Note: the PDK is modified. The flow below ran on ASAP7 with modified .lib files, in which the cells' delays, pin capacitances and power were randomly rescaled. The results are therefore not those of the original ASAP7. The other PDK files (.lef, .gds, wire RC) are unchanged.

--- src/rtl/wb_cmd_master.sv ---
// Single-beat pipelined Wishbone initiator: command stream in, one bus cycle per command, response stream out.
// Optional statistics counters are built only when WB_CMD_MASTER_STATS_EN is defined.
module wb_cmd_master #(
    parameter int ADDR_WIDTH     = 32,
    parameter int DATA_WIDTH     = 8,
    parameter int TIMEOUT_CYCLES = 255,
    parameter int TO_CNT_WIDTH   = 8
) (
    input  logic                  CLK,
    input  logic                  RST,
    input  logic                  CMD_VALID,
    output logic                  CMD_READY,
    input  logic                  CMD_WE,
    input  logic [ADDR_WIDTH-1:0] CMD_ADDR,
    input  logic [DATA_WIDTH-1:0] CMD_WDATA,
    output logic                  RSP_VALID,
    input  logic                  RSP_READY,
    output logic [DATA_WIDTH-1:0] RSP_RDATA,
    output logic                  RSP_ERR,
    output logic                  RSP_TIMEOUT,
    output logic                  WB_CYC,
    output logic                  WB_STB,
    output logic                  WB_WE,
    output logic [ADDR_WIDTH-1:0] WB_ADDR,
    output logic [DATA_WIDTH-1:0] WB_WDATA,
    output logic                  WB_SEL,
    input  logic                  WB_STALL,
    input  logic                  WB_ACK,
    input  logic [DATA_WIDTH-1:0] WB_RDATA,
    input  logic                  WB_ERR,
    output logic [15:0]           STAT_XFERS,
    output logic [7:0]            STAT_ERRS,
    output logic [7:0]            STAT_TIMEOUTS
);

    typedef enum logic [1:0] {IDLE, REQ, WAIT, RESP} state_t;

    localparam logic TO_EN = (TIMEOUT_CYCLES > 0);
    localparam logic [TO_CNT_WIDTH-1:0] TO_LAST =
        TO_CNT_WIDTH'((TIMEOUT_CYCLES > 0) ? TIMEOUT_CYCLES - 1 : 0);

    state_t                  state_reg;
    logic [TO_CNT_WIDTH-1:0] to_cnt_reg;
    logic                    done;
    logic                    to_fire;

    // A termination only counts once the strobe has been accepted (REQ with no stall) or in WAIT.
    always_comb begin
        done    = 1'b0;
        to_fire = 1'b0;
        case (state_reg)
            REQ:     done = !WB_STALL && (WB_ACK || WB_ERR);
            WAIT:    done = WB_ACK || WB_ERR;
            default: done = 1'b0;
        endcase
        if ((state_reg == REQ || state_reg == WAIT) && !done)
            to_fire = TO_EN && (to_cnt_reg == TO_LAST);
    end

    always_ff @(posedge CLK) begin
        if (RST) begin
            state_reg   <= IDLE;
            to_cnt_reg  <= '0;
            CMD_READY   <= 1'b1;
            RSP_VALID   <= 1'b0;
            RSP_RDATA   <= '0;
            RSP_ERR     <= 1'b0;
            RSP_TIMEOUT <= 1'b0;
            WB_CYC      <= 1'b0;
            WB_STB      <= 1'b0;
            WB_WE       <= 1'b0;
            WB_ADDR     <= '0;
            WB_WDATA    <= '0;
            WB_SEL      <= 1'b0;
        end else begin
            case (state_reg)
                IDLE: begin
                    if (CMD_VALID) begin
                        WB_WE      <= CMD_WE;
                        WB_ADDR    <= CMD_ADDR;
                        WB_WDATA   <= CMD_WDATA;
                        WB_SEL     <= 1'b1;
                        WB_CYC     <= 1'b1;
                        WB_STB     <= 1'b1;
                        CMD_READY  <= 1'b0;
                        to_cnt_reg <= '0;
                        state_reg  <= REQ;
                    end
                end
                REQ, WAIT: begin
                    if (done || to_fire) begin
                        WB_CYC      <= 1'b0;
                        WB_STB      <= 1'b0;
                        RSP_VALID   <= 1'b1;
                        RSP_TIMEOUT <= to_fire;
                        RSP_ERR     <= to_fire || WB_ERR;
                        // Only a clean read ACK returns bus data; everything else reports zero.
                        RSP_RDATA   <= (done && !WB_ERR && !WB_WE) ? WB_RDATA : '0;
                        state_reg   <= RESP;
                    end else begin
                        to_cnt_reg <= to_cnt_reg + TO_CNT_WIDTH'(1);
                        if (state_reg == REQ && !WB_STALL) begin
                            WB_STB    <= 1'b0;
                            state_reg <= WAIT;
                        end
                    end
                end
                RESP: begin
                    if (RSP_READY) begin
                        RSP_VALID <= 1'b0;
                        CMD_READY <= 1'b1;
                        state_reg <= IDLE;
                    end
                end
                default: state_reg <= IDLE;
            endcase
        end
    end

`ifdef WB_CMD_MASTER_STATS_EN
    logic [15:0] xfers_reg;
    logic [7:0]  errs_reg;
    logic [7:0]  timeouts_reg;

    // Counters saturate so a long soak never wraps back to a misleading small value.
    always_ff @(posedge CLK) begin
        if (RST) begin
            xfers_reg    <= '0;
            errs_reg     <= '0;
            timeouts_reg <= '0;
        end else if (done || to_fire) begin
            if (xfers_reg != '1)
                xfers_reg <= xfers_reg + 16'd1;
            if (done && WB_ERR && errs_reg != '1)
                errs_reg <= errs_reg + 8'd1;
            if (to_fire && timeouts_reg != '1)
                timeouts_reg <= timeouts_reg + 8'd1;
        end
    end

    assign STAT_XFERS    = xfers_reg;
    assign STAT_ERRS     = errs_reg;
    assign STAT_TIMEOUTS = timeouts_reg;
`else
    assign STAT_XFERS    = '0;
    assign STAT_ERRS     = '0;
    assign STAT_TIMEOUTS = '0;
`endif

endmodule

--- config.mk ---
export PLATFORM = asap7
export DESIGN_NAME = wb_cmd_master
export DESIGN_NICKNAME = d
export VERILOG_FILES = /design/src/rtl/wb_cmd_master.sv
export SDC_FILE = /design/constraint.sdc
export NUM_CORES = 1
export LEC_CHECK = 0
export BUFFER_PORTS_ARGS = -buffer_cell BUFx2_ASAP7_75t_R
export CORE_AREA = 1.2 1.2 11.5 9.6
export CORNER = TC
export CTS_CLUSTER_SIZE = 10
export DETAILED_ROUTE_END_ITERATION = 10
export DIE_AREA = 0 0 12.7 10.8
export GPL_ROUTABILITY_DRIVEN = 0
export PLACE_DENSITY = 0.85
export SETUP_SLACK_MARGIN = 2.0
export SYNTH_ARGS = -nofsm -noshare
export SYNTH_HDL_FRONTEND = slang
export SYNTH_SLANG_ARGS = --single-unit
export TC_NLDM_LIB_FILES = /design/modified/asap7sc7p5t_AO_RVT_TT_nldm_211120.lib /design/modified/asap7sc7p5t_INVBUF_RVT_TT_nldm_220122.lib /design/modified/asap7sc7p5t_OA_RVT_TT_nldm_211120.lib /design/modified/asap7sc7p5t_SIMPLE_RVT_TT_nldm_211120.lib /design/modified/asap7sc7p5t_SEQ_RVT_TT_nldm_220123.lib
export TNS_END_PERCENT = 20
--- constraint.sdc ---
# times in ps, capacitances in fF
create_clock -name CLK -period 770 [get_ports CLK]
set_input_delay 115.5 -clock CLK [delete_from_list [all_inputs] [get_ports CLK]]
set_output_delay 115.5 -clock CLK [all_outputs]
set_load 5 [all_outputs]
--- asap7_excerpts/config.mk ---
# Excerpt of asap7/config.mk
# A value set with ?= is a default, which the design's own settings replace.
export DONT_USE_CELLS          = *x1p*_ASAP7* *xp*_ASAP7*
export DONT_USE_CELLS          += SDF* ICG*
export MIN_ROUTING_LAYER       ?= M2
export MIN_CLK_ROUTING_LAYER   ?= M4
export MAX_ROUTING_LAYER       ?= M7
--- asap7_excerpts/tech.lef ---
# Excerpt of asap7/lef/asap7_tech_1x_201209.lef
LAYER M2
  TYPE ROUTING ;
  DIRECTION HORIZONTAL ;
  WIDTH 0.018 ;
  PITCH 0.045 0.036 ;
END M2
LAYER M3
  TYPE ROUTING ;
  DIRECTION VERTICAL ;
  PITCH 0.036 ;
  WIDTH 0.018 ;
END M3
LAYER M4
  TYPE ROUTING ;
  DIRECTION HORIZONTAL ;
  PITCH 0.048 ;
  WIDTH 0.024 ;
END M4
LAYER M5
  TYPE ROUTING ;
  DIRECTION VERTICAL ;
  PITCH 0.048 ;
  WIDTH 0.024 ;
END M5
LAYER M6
  TYPE ROUTING ;
  DIRECTION HORIZONTAL ;
  PITCH 0.064 ;
  WIDTH 0.032 ;
END M6
LAYER M7
  TYPE ROUTING ;
  DIRECTION VERTICAL ;
  PITCH 0.064 ;
  WIDTH 0.032 ;
  TYPE ROUTING ;
  DIRECTION VERTICAL ;
END M7
# Excerpt of asap7/lef/asap7sc7p5t_28_R_1x_220121a.lef
SITE asap7sc7p5t
  CLASS CORE ;
  SIZE 0.054 BY 0.270 ;
END asap7sc7p5t
--- asap7_excerpts/setRC.tcl ---
# Excerpt of asap7/setRC.tcl
# kohm/um and fF/um, for estimates until the routed wires are extracted.
set_layer_rc -layer M2 -resistance 4.62311E-02 -capacitance 1.84542E-01
set_layer_rc -layer M3 -resistance 3.63251E-02 -capacitance 1.53955E-01
set_layer_rc -layer M4 -resistance 2.03083E-02 -capacitance 1.89434E-01
set_layer_rc -layer M5 -resistance 1.93005E-02 -capacitance 1.71593E-01
set_layer_rc -layer M6 -resistance 1.18619E-02 -capacitance 1.76146E-01
set_layer_rc -layer M7 -resistance 1.25311E-02 -capacitance 1.47030E-01
set_wire_rc -signal -resistance 3.23151E-02 -capacitance 1.73323E-01
set_wire_rc -clock -resistance 5.13971E-02 -capacitance 1.44549E-01
--- asap7_excerpts/modified/cells.lib ---
/* modified .lib: these are not the original PDK's values */
/* Excerpt of the modified library that the flow read. Cells: for some kinds of gate, the type with
   the most total area after synthesis of the first run. It also covers part of the worst setup path
   after layout of the first run. Some of that path's arcs have their delay table, with only the
   index points near the path's slews and loads. Of an arc's conditions, only those that set its
   delay on the path are kept. The other tables are samples, cut to their first index points. All
   files have the units and conditions of the first. Everything else is left out. */
/* /design/modified/asap7sc7p5t_AO_RVT_TT_nldm_211120.lib (modified) */
library (asap7sc7p5t_AO_RVT_TT_nldm_211120) {
  delay_model : table_lookup;
  capacitive_load_unit (1,ff);
  leakage_power_unit : "1pW";
  time_unit : "1ps";
  voltage_unit : "1V";
  nom_voltage : 0.7;
  lu_table_template (delay_template_7x7_x1) {
    variable_1 : input_net_transition;
    variable_2 : total_output_net_capacitance;
  }
  cell (AO21x2_ASAP7_75t_R) {
    area : 0.10206;
    pin (Y) {
      direction : output;
      function : "(A1 * A2) + (B)";
      timing () {
        related_pin : "A1";
        timing_sense : positive_unate;
        timing_type : combinational;
        cell_rise (delay_template_7x7_x1) {
          index_1 ("10, 20, 40");
          index_2 ("1.44, 2.88, 5.76, 11.52");
          values ( \
            "34.0739, 39.8828, 49.9869, 68.6808", \
            "37.6161, 43.3959, 53.489, 72.1532", \
            "43.6919, 49.6237, 59.8074, 78.5264" \
          );
        }
      }
    }
    pin (A1) {
      direction : input;
      capacitance : 0.550776;
    }
    pin (A2) {
      direction : input;
      capacitance : 0.566082;
    }
    pin (B) {
      direction : input;
      capacitance : 0.566722;
    }
  }
  cell (AO32x1_ASAP7_75t_R) {
    area : 0.11664;
    leakage_power () {
      value : 99.9163;
    }
    pin (Y) {
      direction : output;
      function : "(A1 * A2 * A3) + (B1 * B2)";
    }
    pin (A1) {
      direction : input;
      capacitance : 0.497375;
    }
    pin (A2) {
      direction : input;
      capacitance : 0.412703;
    }
    pin (A3) {
      direction : input;
      capacitance : 0.460674;
    }
    pin (B1) {
      direction : input;
      capacitance : 0.43862;
    }
    pin (B2) {
      direction : input;
      capacitance : 0.397122;
    }
  }
}
/* /design/modified/asap7sc7p5t_INVBUF_RVT_TT_nldm_220122.lib (modified) */
library (asap7sc7p5t_INVBUF_RVT_TT_nldm_211120) {
  lu_table_template (delay_template_7x7_x1) {
    variable_1 : input_net_transition;
    variable_2 : total_output_net_capacitance;
  }
  cell (BUFx2_ASAP7_75t_R) {
    area : 0.0729;
    leakage_power () {
      value : 99.591;
    }
    pin (Y) {
      direction : output;
      function : "A";
      timing () {
        related_pin : "A";
        timing_sense : positive_unate;
        timing_type : combinational;
        cell_rise (delay_template_7x7_x1) {
          index_1 ("5, 10, 20");
          index_2 ("1.44, 2.88, 5.76");
          values ( \
            "22.2808, 26.6431, 34.504", \
            "24.6197, 28.8903, 36.8952", \
            "28.87, 33.1695, 40.9956" \
          );
        }
      }
    }
    pin (A) {
      direction : input;
      capacitance : 0.577021;
    }
  }
  cell (INVx1_ASAP7_75t_R) {
    area : 0.04374;
    leakage_power () {
      value : 39.3923;
    }
    pin (Y) {
      direction : output;
      function : "!A";
      timing () {
        related_pin : "A";
        timing_sense : negative_unate;
        timing_type : combinational;
        cell_rise (delay_template_7x7_x1) {
          index_1 ("5, 10");
          index_2 ("0.72, 1.44, 2.88");
          values ( \
            "7.18344, 10.2349, 16.1985", \
            "9.04733, 12.0805, 18.0054" \
          );
        }
      }
    }
    pin (A) {
      direction : input;
      capacitance : 0.483544;
    }
  }
}
/* /design/modified/asap7sc7p5t_OA_RVT_TT_nldm_211120.lib (modified) */
library (asap7sc7p5t_OA_RVT_TT_nldm_211120) {
  lu_table_template (delay_template_7x7_x1) {
    variable_1 : input_net_transition;
    variable_2 : total_output_net_capacitance;
  }
  power_lut_template (power_template_7x7_x1) {
    variable_1 : input_transition_time;
    variable_2 : total_output_net_capacitance;
  }
  cell (OA211x2_ASAP7_75t_R) {
    area : 0.11664;
    leakage_power () {
      value : 177.46;
    }
    pin (Y) {
      direction : output;
      function : "(A1 * B * C) + (A2 * B * C)";
      timing () {
        related_pin : "A1";
        timing_sense : positive_unate;
        timing_type : combinational;
        cell_rise (delay_template_7x7_x1) {
          index_1 ("5, 10");
          index_2 ("1.44, 2.88, 5.76");
          values ( \
            "33.864, 39.2532, 48.2512", \
            "35.6777, 41.0738, 50.0611" \
          );
        }
      }
      internal_power () {
        related_pin : "C";
        when : "(!A1 * A2 * B)";
        rise_power (power_template_7x7_x1) {
          index_1 ("5, 10");
          index_2 ("1.44, 2.88");
          values ( \
            "0.164206, 0.1696", \
            "0.162486, 0.168001" \
          );
        }
      }
    }
    pin (A1) {
      direction : input;
      capacitance : 0.556425;
    }
    pin (A2) {
      direction : input;
      capacitance : 0.589275;
    }
    pin (B) {
      direction : input;
      capacitance : 0.448946;
    }
    pin (C) {
      direction : input;
      capacitance : 0.461078;
    }
  }
}
/* /design/modified/asap7sc7p5t_SIMPLE_RVT_TT_nldm_211120.lib (modified) */
library (asap7sc7p5t_SIMPLE_RVT_TT_nldm_211120) {
  lu_table_template (delay_template_7x7_x1) {
    variable_1 : input_net_transition;
    variable_2 : total_output_net_capacitance;
  }
  power_lut_template (power_template_7x7_x1) {
    variable_1 : input_transition_time;
    variable_2 : total_output_net_capacitance;
  }
  cell (AND2x2_ASAP7_75t_R) {
    area : 0.08748;
    leakage_power () {
      value : 133.31;
    }
    pin (Y) {
      direction : output;
      function : "(A * B)";
      timing () {
        related_pin : "B";
        timing_sense : positive_unate;
        timing_type : combinational;
        cell_rise (delay_template_7x7_x1) {
          index_1 ("10, 20, 40");
          index_2 ("1.44, 2.88, 5.76");
          values ( \
            "25.6712, 30.0698, 37.7198", \
            "29.3899, 33.7561, 41.4288", \
            "35.6064, 40.0793, 47.8403" \
          );
        }
      }
    }
    pin (A) {
      direction : input;
      capacitance : 0.521992;
    }
    pin (B) {
      direction : input;
      capacitance : 0.568428;
    }
  }
  cell (NAND2x1_ASAP7_75t_R) {
    area : 0.08748;
    leakage_power () {
      value : 97.622;
    }
    pin (Y) {
      direction : output;
      function : "(!A) + (!B)";
    }
    pin (A) {
      direction : input;
      capacitance : 1.0793;
    }
    pin (B) {
      direction : input;
      capacitance : 1.07946;
    }
  }
  cell (NAND3x1_ASAP7_75t_R) {
    area : 0.16038;
    pin (Y) {
      direction : output;
      function : "(!A) + (!B) + (!C)";
      timing () {
        related_pin : "A";
        timing_sense : negative_unate;
        timing_type : combinational;
        cell_rise (delay_template_7x7_x1) {
          index_1 ("80, 160, 320");
          index_2 ("23.04, 46.08");
          values ( \
            "119.8, 206.454", \
            "149.069, 234.755", \
            "203.529, 292.92" \
          );
        }
      }
    }
    pin (A) {
      direction : input;
      capacitance : 1.41;
    }
    pin (B) {
      direction : input;
      capacitance : 1.37376;
    }
    pin (C) {
      direction : input;
      capacitance : 1.31672;
    }
  }
  cell (NOR2x1_ASAP7_75t_R) {
    area : 0.08748;
    leakage_power () {
      value : 105.04;
    }
    pin (Y) {
      direction : output;
      function : "(!A * !B)";
      timing () {
        related_pin : "A";
        timing_sense : negative_unate;
        timing_type : combinational;
        cell_rise (delay_template_7x7_x1) {
          index_1 ("5, 10, 20");
          index_2 ("0.72, 1.44, 2.88");
          values ( \
            "8.9263, 11.6247, 16.9406", \
            "10.3724, 13.0921, 18.4357", \
            "12.6685, 15.6948, 21.067" \
          );
        }
      }
    }
    pin (A) {
      direction : input;
      capacitance : 0.801088;
    }
    pin (B) {
      direction : input;
      capacitance : 0.813744;
    }
  }
  cell (OR2x2_ASAP7_75t_R) {
    area : 0.08748;
    leakage_power () {
      value : 115.643;
    }
    pin (Y) {
      direction : output;
      function : "(A) + (B)";
      timing () {
        related_pin : "A";
        timing_sense : positive_unate;
        timing_type : combinational;
        cell_rise (delay_template_7x7_x1) {
          index_1 ("160, 320");
          index_2 ("1.44, 2.88");
          values ( \
            "45.3768, 48.9014", \
            "59.3989, 63.3451" \
          );
        }
      }
      internal_power () {
        related_pin : "B";
        rise_power (power_template_7x7_x1) {
          index_1 ("5, 10, 20");
          index_2 ("1.44, 2.88");
          values ( \
            "0.0856085, 0.089974", \
            "0.083663, 0.0879955", \
            "0.079481, 0.082577" \
          );
        }
      }
    }
    pin (A) {
      direction : input;
      capacitance : 0.405374;
    }
    pin (B) {
      direction : input;
      capacitance : 0.416611;
    }
  }
  cell (TIELOx1_ASAP7_75t_R) {
    area : 0.04374;
    leakage_power () {
      value : 2.33438;
    }
    pin (L) {
      direction : output;
      function : "0";
    }
  }
  cell (XNOR2x2_ASAP7_75t_R) {
    area : 0.16038;
    leakage_power () {
      value : 234.172;
    }
    pin (Y) {
      direction : output;
      function : "(A * B) + (!A * !B)";
    }
    pin (A) {
      direction : input;
      capacitance : 0.924022;
    }
    pin (B) {
      direction : input;
      capacitance : 0.893331;
    }
  }
  cell (XOR2x1_ASAP7_75t_R) {
    area : 0.17496;
    pin (Y) {
      direction : output;
      function : "(A * !B) + (!A * B)";
      timing () {
        related_pin : "B";
        timing_sense : positive_unate;
        timing_type : combinational;
        when : "!A";
        cell_rise (delay_template_7x7_x1) {
          index_1 ("20, 40");
          index_2 ("0.72, 1.44");
          values ( \
            "27.4257, 31.0341", \
            "32.6088, 36.2171" \
          );
        }
      }
    }
    pin (A) {
      direction : input;
      capacitance : 1.44305;
    }
    pin (B) {
      direction : input;
      capacitance : 1.44645;
    }
  }
}
/* /design/modified/asap7sc7p5t_SEQ_RVT_TT_nldm_220123.lib (modified) */
library (asap7sc7p5t_SEQ_RVT_TT_nldm_220123) {
  lu_table_template (delay_template_7x7) {
    variable_1 : input_net_transition;
    variable_2 : total_output_net_capacitance;
  }
  power_lut_template (passive_power_template_7x1) {
    variable_1 : input_transition_time;
  }
  cell (DFFHQNx1_ASAP7_75t_R) {
    area : 0.2916;
    leakage_power () {
      value : 222.845;
    }
    pin (QN) {
      direction : output;
      function : "IQN";
      timing () {
        related_pin : "CLK";
        timing_sense : non_unate;
        timing_type : rising_edge;
        cell_fall (delay_template_7x7) {
          index_1 ("40, 80");
          index_2 ("5.76, 11.52, 23.04");
          values ( \
            "102.517, 128.329, 176.02", \
            "112.203, 138.004, 185.695" \
          );
        }
      }
    }
    pin (CLK) {
      direction : input;
      capacitance : 0.417768;
      internal_power () {
        when : "(!D * !QN)";
        fall_power (passive_power_template_7x1) {
          index_1 ("5, 10");
          values ( \
            "0.367256, 0.365059" \
          );
        }
      }
    }
    pin (D) {
      direction : input;
      capacitance : 0.491763;
    }
    ff (IQN,IQNN) {
      clocked_on : "CLK";
      next_state : "!D";
    }
  }
}
The following results are with the modified .lib, not the original.
## Cells and area after synthesis of the first run, for the excerpt's cell types

Instances and area:

| cell | count | area of all instances (um^2) |
|---|---|---|
| DFFHQNx1 | 66 | 19.246 |
| OA211x2 | 45 | 5.249 |
| OR2x2 | 45 | 3.937 |
| BUFx2 | 47 | 3.426 |
| INVx1 | 62 | 2.712 |
| AND2x2 | 14 | 1.225 |
| AO32x1 | 9 | 1.050 |
| NOR2x1 | 7 | 0.612 |
| NAND2x1 | 5 | 0.437 |
| NAND3x1 | 2 | 0.321 |
| XNOR2x2 | 2 | 0.321 |
| AO21x2 | 2 | 0.204 |
| XOR2x1 | 1 | 0.175 |
| TIELOx1 | 1 | 0.044 |
| other types (18) | 35 | 4.389 |
| all cells | 343 | 43.346 |

## Slew, load and delay along the final worst setup path of the first run

Loads are pin plus wire capacitance. Wire resistance can move a delay away from a plain table lookup.

| launch | value |
|---|---|
| path kind | reg-to-reg |
| clock arrival at the launching flip-flop | 84.5 ps |

Arcs:

| cell | timing arc | transitions | input wire delay (ps) | input transition (ps) | load capacitance (fF) | cell delay (ps) |
|---|---|---|---|---|---|---|
| DFFHQNx1 | CLK to QN | rise to fall | 0.0 | 40.7 | 10.21 | 122.2 |
| NAND3x1 | A to Y | fall to rise | 0.9 | 107.6 | 26.86 | 138.3 |
| OR2x2 | A to Y | rise to rise | 4.1 | 254.8 | 1.99 | 55.1 |
| AO21x2 | A1 to Y | rise to rise | 0.0 | 18.1 | 3.53 | 44.9 |
| XOR2x1 | B to Y | rise to rise | 0.2 | 34.2 | 0.67 | 30.8 |
| AND2x2 | B to Y | rise to rise | 0.1 | 26.9 | 0.58 | 28.9 |

| at the end point | value |
|---|---|
| arrival | 510.0 ps |
| required time | 841.8 ps |
| setup slack | 331.8 ps |

The following results are with the modified .lib, not the original.
==> results of run 1 <==
[kinds of logic (layout without fill, tap and decap cells)]
group | Yosys count | in the layout | share of synthesized area [%]
xor+xnor | 5 | 5 | 1.88
other cells | 1 | 32 | 0.101
compound gates | 73 | 73 | 20.5
simple gates | 87 | 87 | 18.3
flops | 66 | 66 | 44.4
buf+inv | 111 | 191 | 14.8
[worst min path at each step]
stage                                    end  slack (ps)
finish              RSP_TIMEOUT$_SDFFE_PP0P_          52
global route        RSP_TIMEOUT$_SDFFE_PP0P_          48
CTS                 RSP_TIMEOUT$_SDFFE_PP0P_          51
detailed placement    RSP_VALID$_SDFFE_PP0P_          73
global placement      RSP_VALID$_SDFFE_PP0P_          72
floorplan             RSP_VALID$_SDFFE_PP0P_          70
[synth_stat cells, types with 2 or more instances]
library cell  count  area, µm²
DFFHQNx1         66       19.2
AO21x1            2      0.175
AOI221x1          2      0.408
OR2x2            45       3.94
BUFx6f            2      0.292
INVx1            62       2.71
AO21x2            2      0.204
AND2x2           14       1.22
AO32x1            9       1.05
OA21x2            3      0.306
NAND2x1           5      0.437
XNOR2x2           2      0.321
OR4x1             3      0.306
NOR2x1            7      0.612
AND3x1            6      0.525
OAI21x1           5      0.583
BUFx2            47       3.43
NAND3x1           2      0.321
OA211x2          45       5.25
XOR2x2            2      0.321
[through the flow]
| step | utilization (%) | hold WS, ps |
|---|---|---|
| floorplan | - | 70.0 |
| global placement | 61.7 | 72.5 |
| detailed placement | 61.7 | 73.0 |
| CTS | 63.7 | 51.4 |
| global route | 63.7 | 48.4 |
| finish | 63.7 | 52.5 |
[worst reg2reg max path: stages (launching register included)]
cell      delay (ps)
DFFHQNx1         122
NAND3x1          139
OR2x2             59
AO21x2            45
XOR2x1            31
AND2x2            29
[power by group through the flow]
stage / Clock, W / Sequential, W / Combinational, W
2_1_floorplan: 0 / 0.0000997 / 0.000125
3_3_place_gp: 0 / 0.000105 / 0.000144
3_5_place_dp: 0 / 0.000105 / 0.000145
4_1_cts: 0.0000562 / 0.000102 / 0.000146
5_1_grt: 0.0000601 / 0.000103 / 0.000153
6_report: 0.0000554 / 0.000102 / 0.000145
[final cells by class]
class                   count  share of cell area (%)
well taps                  60                    3.33
clock buffers              11                    2.19
inverters                  62                    5.15
flip-flops and latches     66                    36.6
clock inverters             5                   0.887
tie cells                  32                    2.66
multi-input cells         165                    33.5
repair buffers            113                    15.7
[per-layer routing]
metal	GRT usage, %	vias to the layer above	routed length [µm]
M7	0	-	0
M4	4.61	90	106
M1	-	1266	-
M2	16.6	1549	333
M6	0	0	0
M5	4.15	0	87
M3	13.4	252	358
==> impl_metrics.toml, run 1 <==
[synth]
syn-instance-count = 343
ys_ff_latch = 66
avgSynthCellArea_um2 = 0.126
synth_area_um2 = 43.3
seq_area_frac_synth_pct = 44.4
ys_async_sr_fraction_pct = 0
yosys_warnings = 1
synth_ff_type = "DFFHQNx1"
yosysUniqueCellTypes = 32

[setup_path]
critPathLaunchType = "flip-flop"
crit_arrival_ps = 510
worstSetupEndpointType = "flip-flop"
worst-path-buf-inv = 0
rr_startpoint = "state_reg[0]$_SDFFE_PP0P_"
path_delay_family = "simple AND/OR/NAND/NOR gates"
crit_fanout = 47
crit_start = "state_reg[0]$_SDFFE_PP0P_"
crit_required_ps = 842
ff2ff_path_depth = 5
crit_end = "to_cnt_reg[3]$_SDFFE_PP0P_"
cp_slowest_cell = "NAND3x1"
cp.depth = 5
rr_endpoint = "to_cnt_reg[3]$_SDFFE_PP0P_"
crit_path_cell_trace = "NAND3x1, OR2x2, AO21x2, XOR2x1, AND2x2"
crit_type = "reg -> reg"
slowest_delay_ps = 138
r2r_slack_ps = 332

[routing]
post-route-drc-count = 0
routed_wl_um = 885
avgViaCountPerCell = 6.14
vias = 3157
wl_per_cell_um = 1.72
drtAntennaViolNets = 0
firstDrtPassIters = 2
drtIter0Drc = 70

[layout]
drive_above_1_share_pct = 54.0
final_cell_area_um2 = 52.6
final_cell_count_no_fill = 514
layout_common_cells = "BUFx2, DFFHQNx1, INVx1, OR2x2, OA211x2"
largest_reg_flops = 32
regMostFlops = "WB_ADDR"
final_common_cell = "BUFx2"
area_growth_pct = 21.4
multi_input_area_um2 = 17.6
fillers = 437
register_area_um2 = 19.2
antenna_cells = 0
nets = 505

[placement]
post-place-cells = 498
pre_cts_ws_ps = 325
port_buffers = 111
dp_hpwl_um = 684
placed_area_um2 = 51.0

[worst_hold_path]
hold_class = "in -> reg"
hp-start = "RST"
hold_depth = 2

[pwr]
combPwrFrac_pct = 48.0
power.density_mw_per_mm2 = 5740
power_w = 0.000302
sw_frac_of_total_pct = 48.3
pwr-share-clk_pct = 18.3
peakVddDrop_mv = 2.08
p_leak_nw = 41.4
p_int_w = 0.000156
p_seq_share_pct = 33.7
switchingPower_w = 0.000146

[floorplan]
die_width_um = 12.7
pin_count = 144
die_area_um2 = 137
core-area_um2 = 82.7
initial_utilization_pct = 52.4
row_count = 30
die_h_um = 10.8

[outcome]
status = "complete, no violations"

[timing]
maxSlewHeadroom_pct = 19.7
finalSetupViolCount = 0
rsz0062_at_grt = "no"
fin_crit_ps = 438
fmax_ghz = 2.28
finalHoldViolCount = 0
setup_slack_ps = 332
skew_ps = 6.97
finalSetupTns_ps = 0
tightestPinTransition_ps = 257
drv_slew = 0
min_period_over_period_pct = 56.9

[global_route]
grt_max_degree = 48
grt_first_pass_wirelength_um = 1390
grt_pass1_vias = 3059
grt.overflow.total = 0
grt_usage_pct = 7.83

[cts]
postCtsHoldBufs = 0
insertion_delay_ps = 85
clkTransAtPathRegs_ps = 43
clockRootBuffer = "BUFx2"
post-cts-setup-buffers = 0
postCtsResizedCells = 0
htree_num_levels = 3
tritoncts = "done"
numClockSinks = 66
numCtsBuffers = 9
cts_buffer_depth = 2

[flow_run]
timing.max_cap.violations = 0
Note: power is estimated with default switching activity, not from simulation.
==> inputs of run 2 (changes only) <==
--- a/config.mk
+++ b/config.mk
@@ -6,13 +6,13 @@
 export NUM_CORES = 1
 export LEC_CHECK = 0
 export BUFFER_PORTS_ARGS = -buffer_cell BUFx2_ASAP7_75t_R
-export CORE_AREA = 1.2 1.2 11.5 9.6
+export CORE_AREA = 1.2 1.2 11.9 10
 export CORNER = TC
 export CTS_CLUSTER_SIZE = 10
 export DETAILED_ROUTE_END_ITERATION = 10
-export DIE_AREA = 0 0 12.7 10.8
+export DIE_AREA = 0 0 13.1 11.2
 export GPL_ROUTABILITY_DRIVEN = 0
-export PLACE_DENSITY = 0.85
+export PLACE_DENSITY = 0.79
 export SETUP_SLACK_MARGIN = 2.0
 export SYNTH_ARGS = -nofsm -noshare
 export SYNTH_HDL_FRONTEND = slang
==> constraint.sdc (replaced) <==
# times in ps, capacitances in fF
create_clock -name CLK -period 450 [get_ports CLK]
set_input_delay 67.5 -clock CLK [delete_from_list [all_inputs] [get_ports CLK]]
set_output_delay 67.5 -clock CLK [all_outputs]
set_load 5 [all_outputs]
The following results are with the modified .lib, not the original.
==> impl_metrics.toml, run 2 (same netlist as run 1, synthesis figures left out) <==
[outcome]
status = "complete, no violations"

[routing]
drtAntennaViolNets = 0
routed_wl_um = 922
avgViaCountPerCell = 6.19
vias = 3215
firstDrtPassIters = 4
post-route-drc-count = 0
drtIter0Drc = 48
wl_per_cell_um = 1.78

[floorplan]
pin_count = 144
die_h_um = 11.2
initial_utilization_pct = 47.2
row_count = 32
core-area_um2 = 91.9
die_area_um2 = 147
die_width_um = 13.1

[setup_path]
critPathLaunchType = "flip-flop"
crit_fanout = 10
crit_arrival_ps = 454
r2r_slack_ps = 62
ff2ff_path_depth = 5
worstSetupEndpointType = "flip-flop"
crit_required_ps = 516
crit_type = "reg -> reg"

[timing]
fin_crit_ps = 388
hold_slack_ps = 15.3
finalSetupTns_ps = 0
tightestPinTransition_ps = 146
finalSetupViolCount = 0
rsz0062_at_grt = "no"
setup_slack_ps = 62.3
min_period_over_period_pct = 86.2
maxSlewHeadroom_pct = 54.4
drv_slew = 0
finalHoldViolCount = 0
fmax_ghz = 2.58
skew_ps = 5.19

[cts]
numClockSinks = 66
postCtsResizedCells = 0
htree_num_levels = 3
clkTransAtPathRegs_ps = 26
insertion_delay_ps = 83
cts_buffer_depth = 2
numCtsBuffers = 9
tritoncts = "done"
post-cts-setup-buffers = 0
postCtsHoldBufs = 0
clockRootBuffer = "BUFx4"

[global_route]
grt_pass1_vias = 3123
grt_max_degree = 35
grt_usage_pct = 7.39
grt.m2_usage_pct = 16.1
grt.overflow.total = 0
grt_first_pass_wirelength_um = 1400
grtUsagem4_pct = 4.26
grt.busiest_layer = "M2"
grt_use_m3_pct = 12.1

[placement]
pre_cts_ws_ps = 63.1
port_buffers = 111
dp_hpwl_um = 700

[worst_hold_path]
hold_class = "in -> reg"
hold_depth = 2

[pwr]
peakVddDrop_mv = 3.75
p_int_w = 0.000279
switchingPower_w = 0.000243
pwr-share-clk_pct = 18.6
power.density_mw_per_mm2 = 9820
p_leak_nw = 41.9
sw_frac_of_total_pct = 46.6
p_seq_share_pct = 33.5
combPwrFrac_pct = 47.9

[layout]
regMostFlops = "WB_ADDR"
nets = 507
largest_reg_flops = 32
final_common_cell = "BUFx2"
antenna_cells = 0
drive_above_1_share_pct = 53.8
fillers = 497
layout_common_cells = "BUFx2, DFFHQNx1, INVx1, OR2x2, OA211x2"
area_growth_pct = 22.6

[flow_run]
timing.max_cap.violations = 0
==> run 2: cell types whose count changed in the layout (fill, tap and decap cells not counted) <==
cell and delta:
INVx4 -2, BUFx8 +2, BUFx2 -9, INVx5 -2, BUFx4 +9, BUFx16f -1, BUFx6f +3, INVx1 +1
==> run 2: final timing paths <==
| check | startpoint | to |
|---|---|---|
| worst max-delay path | state_reg[0]$_SDFFE_PP0P_ | RSP_RDATA[0]$_SDFFE_PP0P_ |
| worst min-delay path | RST | RSP_TIMEOUT$_SDFFE_PP0P_ |
| worst max register to register | state_reg[0]$_SDFFE_PP0P_ | RSP_RDATA[0]$_SDFFE_PP0P_ |
| worst min register to register | RSP_VALID$_SDFFE_PP0P_ | RSP_VALID$_SDFFE_PP0P_ |
==> run 2: power by group through the flow <==
stage,Combinational [W],Clock (W),Sequential (W)
after floorplan,0.000214,0,0.000171
after global placement,0.000249,0,0.000179
after detailed placement,0.000250,0,0.000180
after CTS,0.000251,0.0000993,0.000175
after global routing,0.000263,0.000105,0.000177
final,0.000250,0.0000972,0.000175
==> run 2: worst max-delay path, stage by stage, from the launching register on <==
cell and delay (ps):
DFFHQNx1 121, OA22x2 68, AND2x2 40, AND3x1 55, AO32x1 58, AND2x2 28
==> run 2: metrics by stage <==
stage / cell area [µm²] / cells / utilization, % / total power, W
global route: 53.1 / 519 / 57.8 / 0.000545
global placement: 51.4 / 504 / 55.9 / 0.000428
floorplan: 44.7 / 374 / - / 0.000385
finish: 53.1 / 519 / 57.8 / 0.000522
CTS: 53.1 / 519 / 57.8 / 0.000525
detailed placement: 51.4 / 504 / 55.9 / 0.000430
==> run 2: final cells by class <==
cell class | instances | area [µm²] | area share [%]
multi-input combinational | 165 | 17.6 | 33.2
sequential | 66 | 19.2 | 36.2
tap | 64 | 1.87 | 3.51
inverter | 62 | 2.71 | 5.10
timing repair buffer | 115 | 8.56 | 16.1
clock buffer | 13 | 1.59 | 2.99
clock inverter | 2 | 0.131 | 0.247
tie | 32 | 1.40 | 2.63
==> run 2: routing by layer <==
layer,part of all wire [%],wire length [µm]
M2,38,349
M3,38,353
M4,15,135
M5,9.1,84
M6,0,0
M7,0,0
==> inputs of run 3 (changes only) <==
--- a/config.mk
+++ b/config.mk
@@ -5,14 +5,15 @@
 export SDC_FILE = /design/constraint.sdc
 export NUM_CORES = 1
 export LEC_CHECK = 0
+export ABC_AREA = 1
 export BUFFER_PORTS_ARGS = -buffer_cell BUFx2_ASAP7_75t_R
-export CORE_AREA = 1.2 1.2 11.9 10
+export CORE_AREA = 1.2 1.2 12.1 10.1
 export CORNER = TC
 export CTS_CLUSTER_SIZE = 10
 export DETAILED_ROUTE_END_ITERATION = 10
-export DIE_AREA = 0 0 13.1 11.2
+export DIE_AREA = 0 0 13.3 11.3
 export GPL_ROUTABILITY_DRIVEN = 0
-export PLACE_DENSITY = 0.79
+export PLACE_DENSITY = 0.81
 export SETUP_SLACK_MARGIN = 2.0
 export SYNTH_ARGS = -nofsm -noshare
 export SYNTH_HDL_FRONTEND = slang
The following results are with the modified .lib, not the original.
==> impl_metrics.toml, run 3 <==
[outcome]
status = "complete, no violations"

[synth]
ys_ff_latch = 66
synth.most_common_cell = "OA21x2"
netlist.area_leader.share_pct = 41.7
ys_async_sr_fraction_pct = 0
synth_area_um2 = 46.1
yosys_warnings = 1
synth_ff_type = "DFFHQNx1"
yosysUniqueCellTypes = 27
syn-instance-count = 370
seq_area_frac_synth_pct = 41.7
netlist_top_cells_count = "OA21x2, INVx1, DFFHQNx1, NOR2x1, BUFx2"
avgSynthCellArea_um2 = 0.125
yosys.area.top_type = "DFFHQNx1"
synth.top_cells.by_area = "DFFHQNx1, OA21x2, NOR2x1"

[setup_path]
crit_arrival_ps = 417
path_delay_family = "flip-flops"
crit_path_cell_trace = "NAND2x2, NOR2x2, INVx2, AO221x1"
worst-path-buf-inv = 1
worstSetupEndpointType = "flip-flop"
cp_slowest_cell = "DFFHQNx1"
crit_start = "state_reg[0]$_SDFFE_PP0P_"
crit_fanout = 42
rr_endpoint = "CMD_READY$_SDFFE_PP1P_"
rr_startpoint = "state_reg[0]$_SDFFE_PP0P_"
crit_type = "reg -> reg"
slowest_delay_ps = 98
r2r_slack_ps = 98
crit_required_ps = 515
ff2ff_path_depth = 4
critPathLaunchType = "flip-flop"

[cts]
postCtsHoldBufs = 0
tritoncts = "done"
htree_num_levels = 3
postCtsResizedCells = 0
cts_buffer_depth = 2
clkTransAtPathRegs_ps = 27
numClockSinks = 66
numCtsBuffers = 9
insertion_delay_ps = 82
clockRootBuffer = "BUFx4"
post-cts-setup-buffers = 0

[flow_run]
timing.max_cap.violations = 0

[worst_hold_path]
hold_depth = 3
holdPathEnd = "RSP_RDATA[2]$_SDFFE_PP0P_"
hp-start = "WB_RDATA[2]"
hold_class = "in -> reg"

[routing]
avgViaCountPerCell = 5.86
wl_m4_um = 102
wl_per_cell_um = 1.70
wl_m2_um = 356
wl_m3_um = 392
post-route-drc-count = 0
firstDrtPassIters = 2
drtAntennaViolNets = 0
vias = 3200
routed_wl_um = 929
drtIter0Drc = 31

[floorplan]
row_count = 32
pin_count = 144
die_area_um2 = 150
die_h_um = 11.3
die_width_um = 13.3
initial_utilization_pct = 49.2
core-area_um2 = 93.8

[layout]
final_common_cell = "BUFx2"
largest_reg_flops = 32
layout_common_cells = "BUFx2, OA21x2, INVx1, DFFHQNx1, NOR2x1"
register_area_um2 = 19.2
multi_input_area_um2 = 19.5
final_cell_count_no_fill = 546
regMostFlops = "WB_ADDR"
nets = 534
antenna_cells = 0
area_growth_pct = 20.4
fillers = 530
drive_above_1_share_pct = 49.2

[pwr]
peakVddDrop_mv = 6.19
power.density_mw_per_mm2 = 10900
p_leak_nw = 45.8
power_w = 0.000603

[timing]
hold_slack_ps = 7.68
finalSetupTns_ps = 0
fin_crit_ps = 352
min_period_over_period_pct = 78.1
finalHoldViolCount = 0
finalSetupViolCount = 0
fmax_ghz = 2.84
tightestPinTransition_ps = 175
rsz0062_at_grt = "no"
drv_slew = 0
maxSlewHeadroom_pct = 45.4
skew_ps = 4.73

[placement]
post-place-cells = 531
port_buffers = 111
dp_hpwl_um = 718

[global_route]
grt_first_pass_wirelength_um = 1460
grt_pass1_vias = 3144
grt_max_degree = 43
grt.overflow.total = 0
grt_usage_pct = 7.64
==> run 3: cell count changes after synthesis, moves of 5 or more <==
cell     delta
AND3x1      -6
INVx1       +7
AOI22x1     +8
OR2x2      -45
AO32x1      -9
BUFx2       -7
NOR3x1      +7
OA211x2    -42
OA21x2     +83
AND2x2     -13
NOR2x1     +38
BUFx3       +5
NOR2x2      +7
==> run 3: layer usage <==
| layer | GRT usage, % | up-vias | part of all wire [%] |
|---|---|---|---|
| M1 | - | 1304 | - |
| M2 | 15.9 | 1593 | 38 |
| M4 | 3.88 | 86 | 11 |
| M3 | 13.4 | 217 | 42 |
| M6 | 0 | 0 | 0 |
| M5 | 4.72 | 0 | 8.4 |
| M7 | 0 | - | 0 |
==> run 3: kinds of logic after synthesis <==
| family | synth area share [%] |
|---|---|
| compound gates | 24.2 |
| xor+xnor | 1.39 |
| buf+inv | 15.9 |
| flops | 41.7 |
| other cells | 0.0948 |
| simple gates | 16.7 |
==> run 3: layout make-up <==
type | instances | share of cell area [%]
multi-input cells | 182 | 35.1
well taps | 64 | 3.36
repair buffers | 115 | 15.2
flip-flops and latches | 66 | 34.6
clock buffers | 13 | 3.07
inverters | 72 | 5.75
clock inverters | 2 | 0.315
tie cells | 32 | 2.52
==> run 3: worst register-to-register path: stages (launching register included) <==
cell and delay (ps):
DFFHQNx1 98, NAND2x2 34, NOR2x2 36, INVx2 89
AO221x1 78
==> run 3: report_power, final <==
| part | internal, W | switching (W) | leakage, nW |
|---|---|---|---|
| clock | 0.0000467 | 0.0000587 | 1.79 |
| sequential | 0.000158 | 0.0000165 | 14.4 |
| combinational | 0.000100 | 0.000223 | 29.7 |
==> run 3: worst max-delay path by stage <==
stage	end	slack [ps]	depth (start not counted)
floorplan	to_cnt_reg[5]$_SDFFE_PP0P_	153	6
global placement	CMD_READY$_SDFFE_PP1P_	109	4
detailed placement	CMD_READY$_SDFFE_PP1P_	104	4
CTS	CMD_READY$_SDFFE_PP1P_	100	4
global route	CMD_READY$_SDFFE_PP1P_	85	4
finish	CMD_READY$_SDFFE_PP1P_	98	4
==> run 3: stage by stage <==
stage / cell area, µm² / setup slack, ps / util (%)
2_1_floorplan: 47.5 / 153 / -
3_3_place_gp: 53.7 / 109 / 57.2
3_5_place_dp: 53.7 / 104 / 57.2
4_1_cts: 55.5 / 100 / 59.2
5_1_grt: 55.5 / 84.5 / 59.2
6_report: 55.5 / 98.5 / 59.2
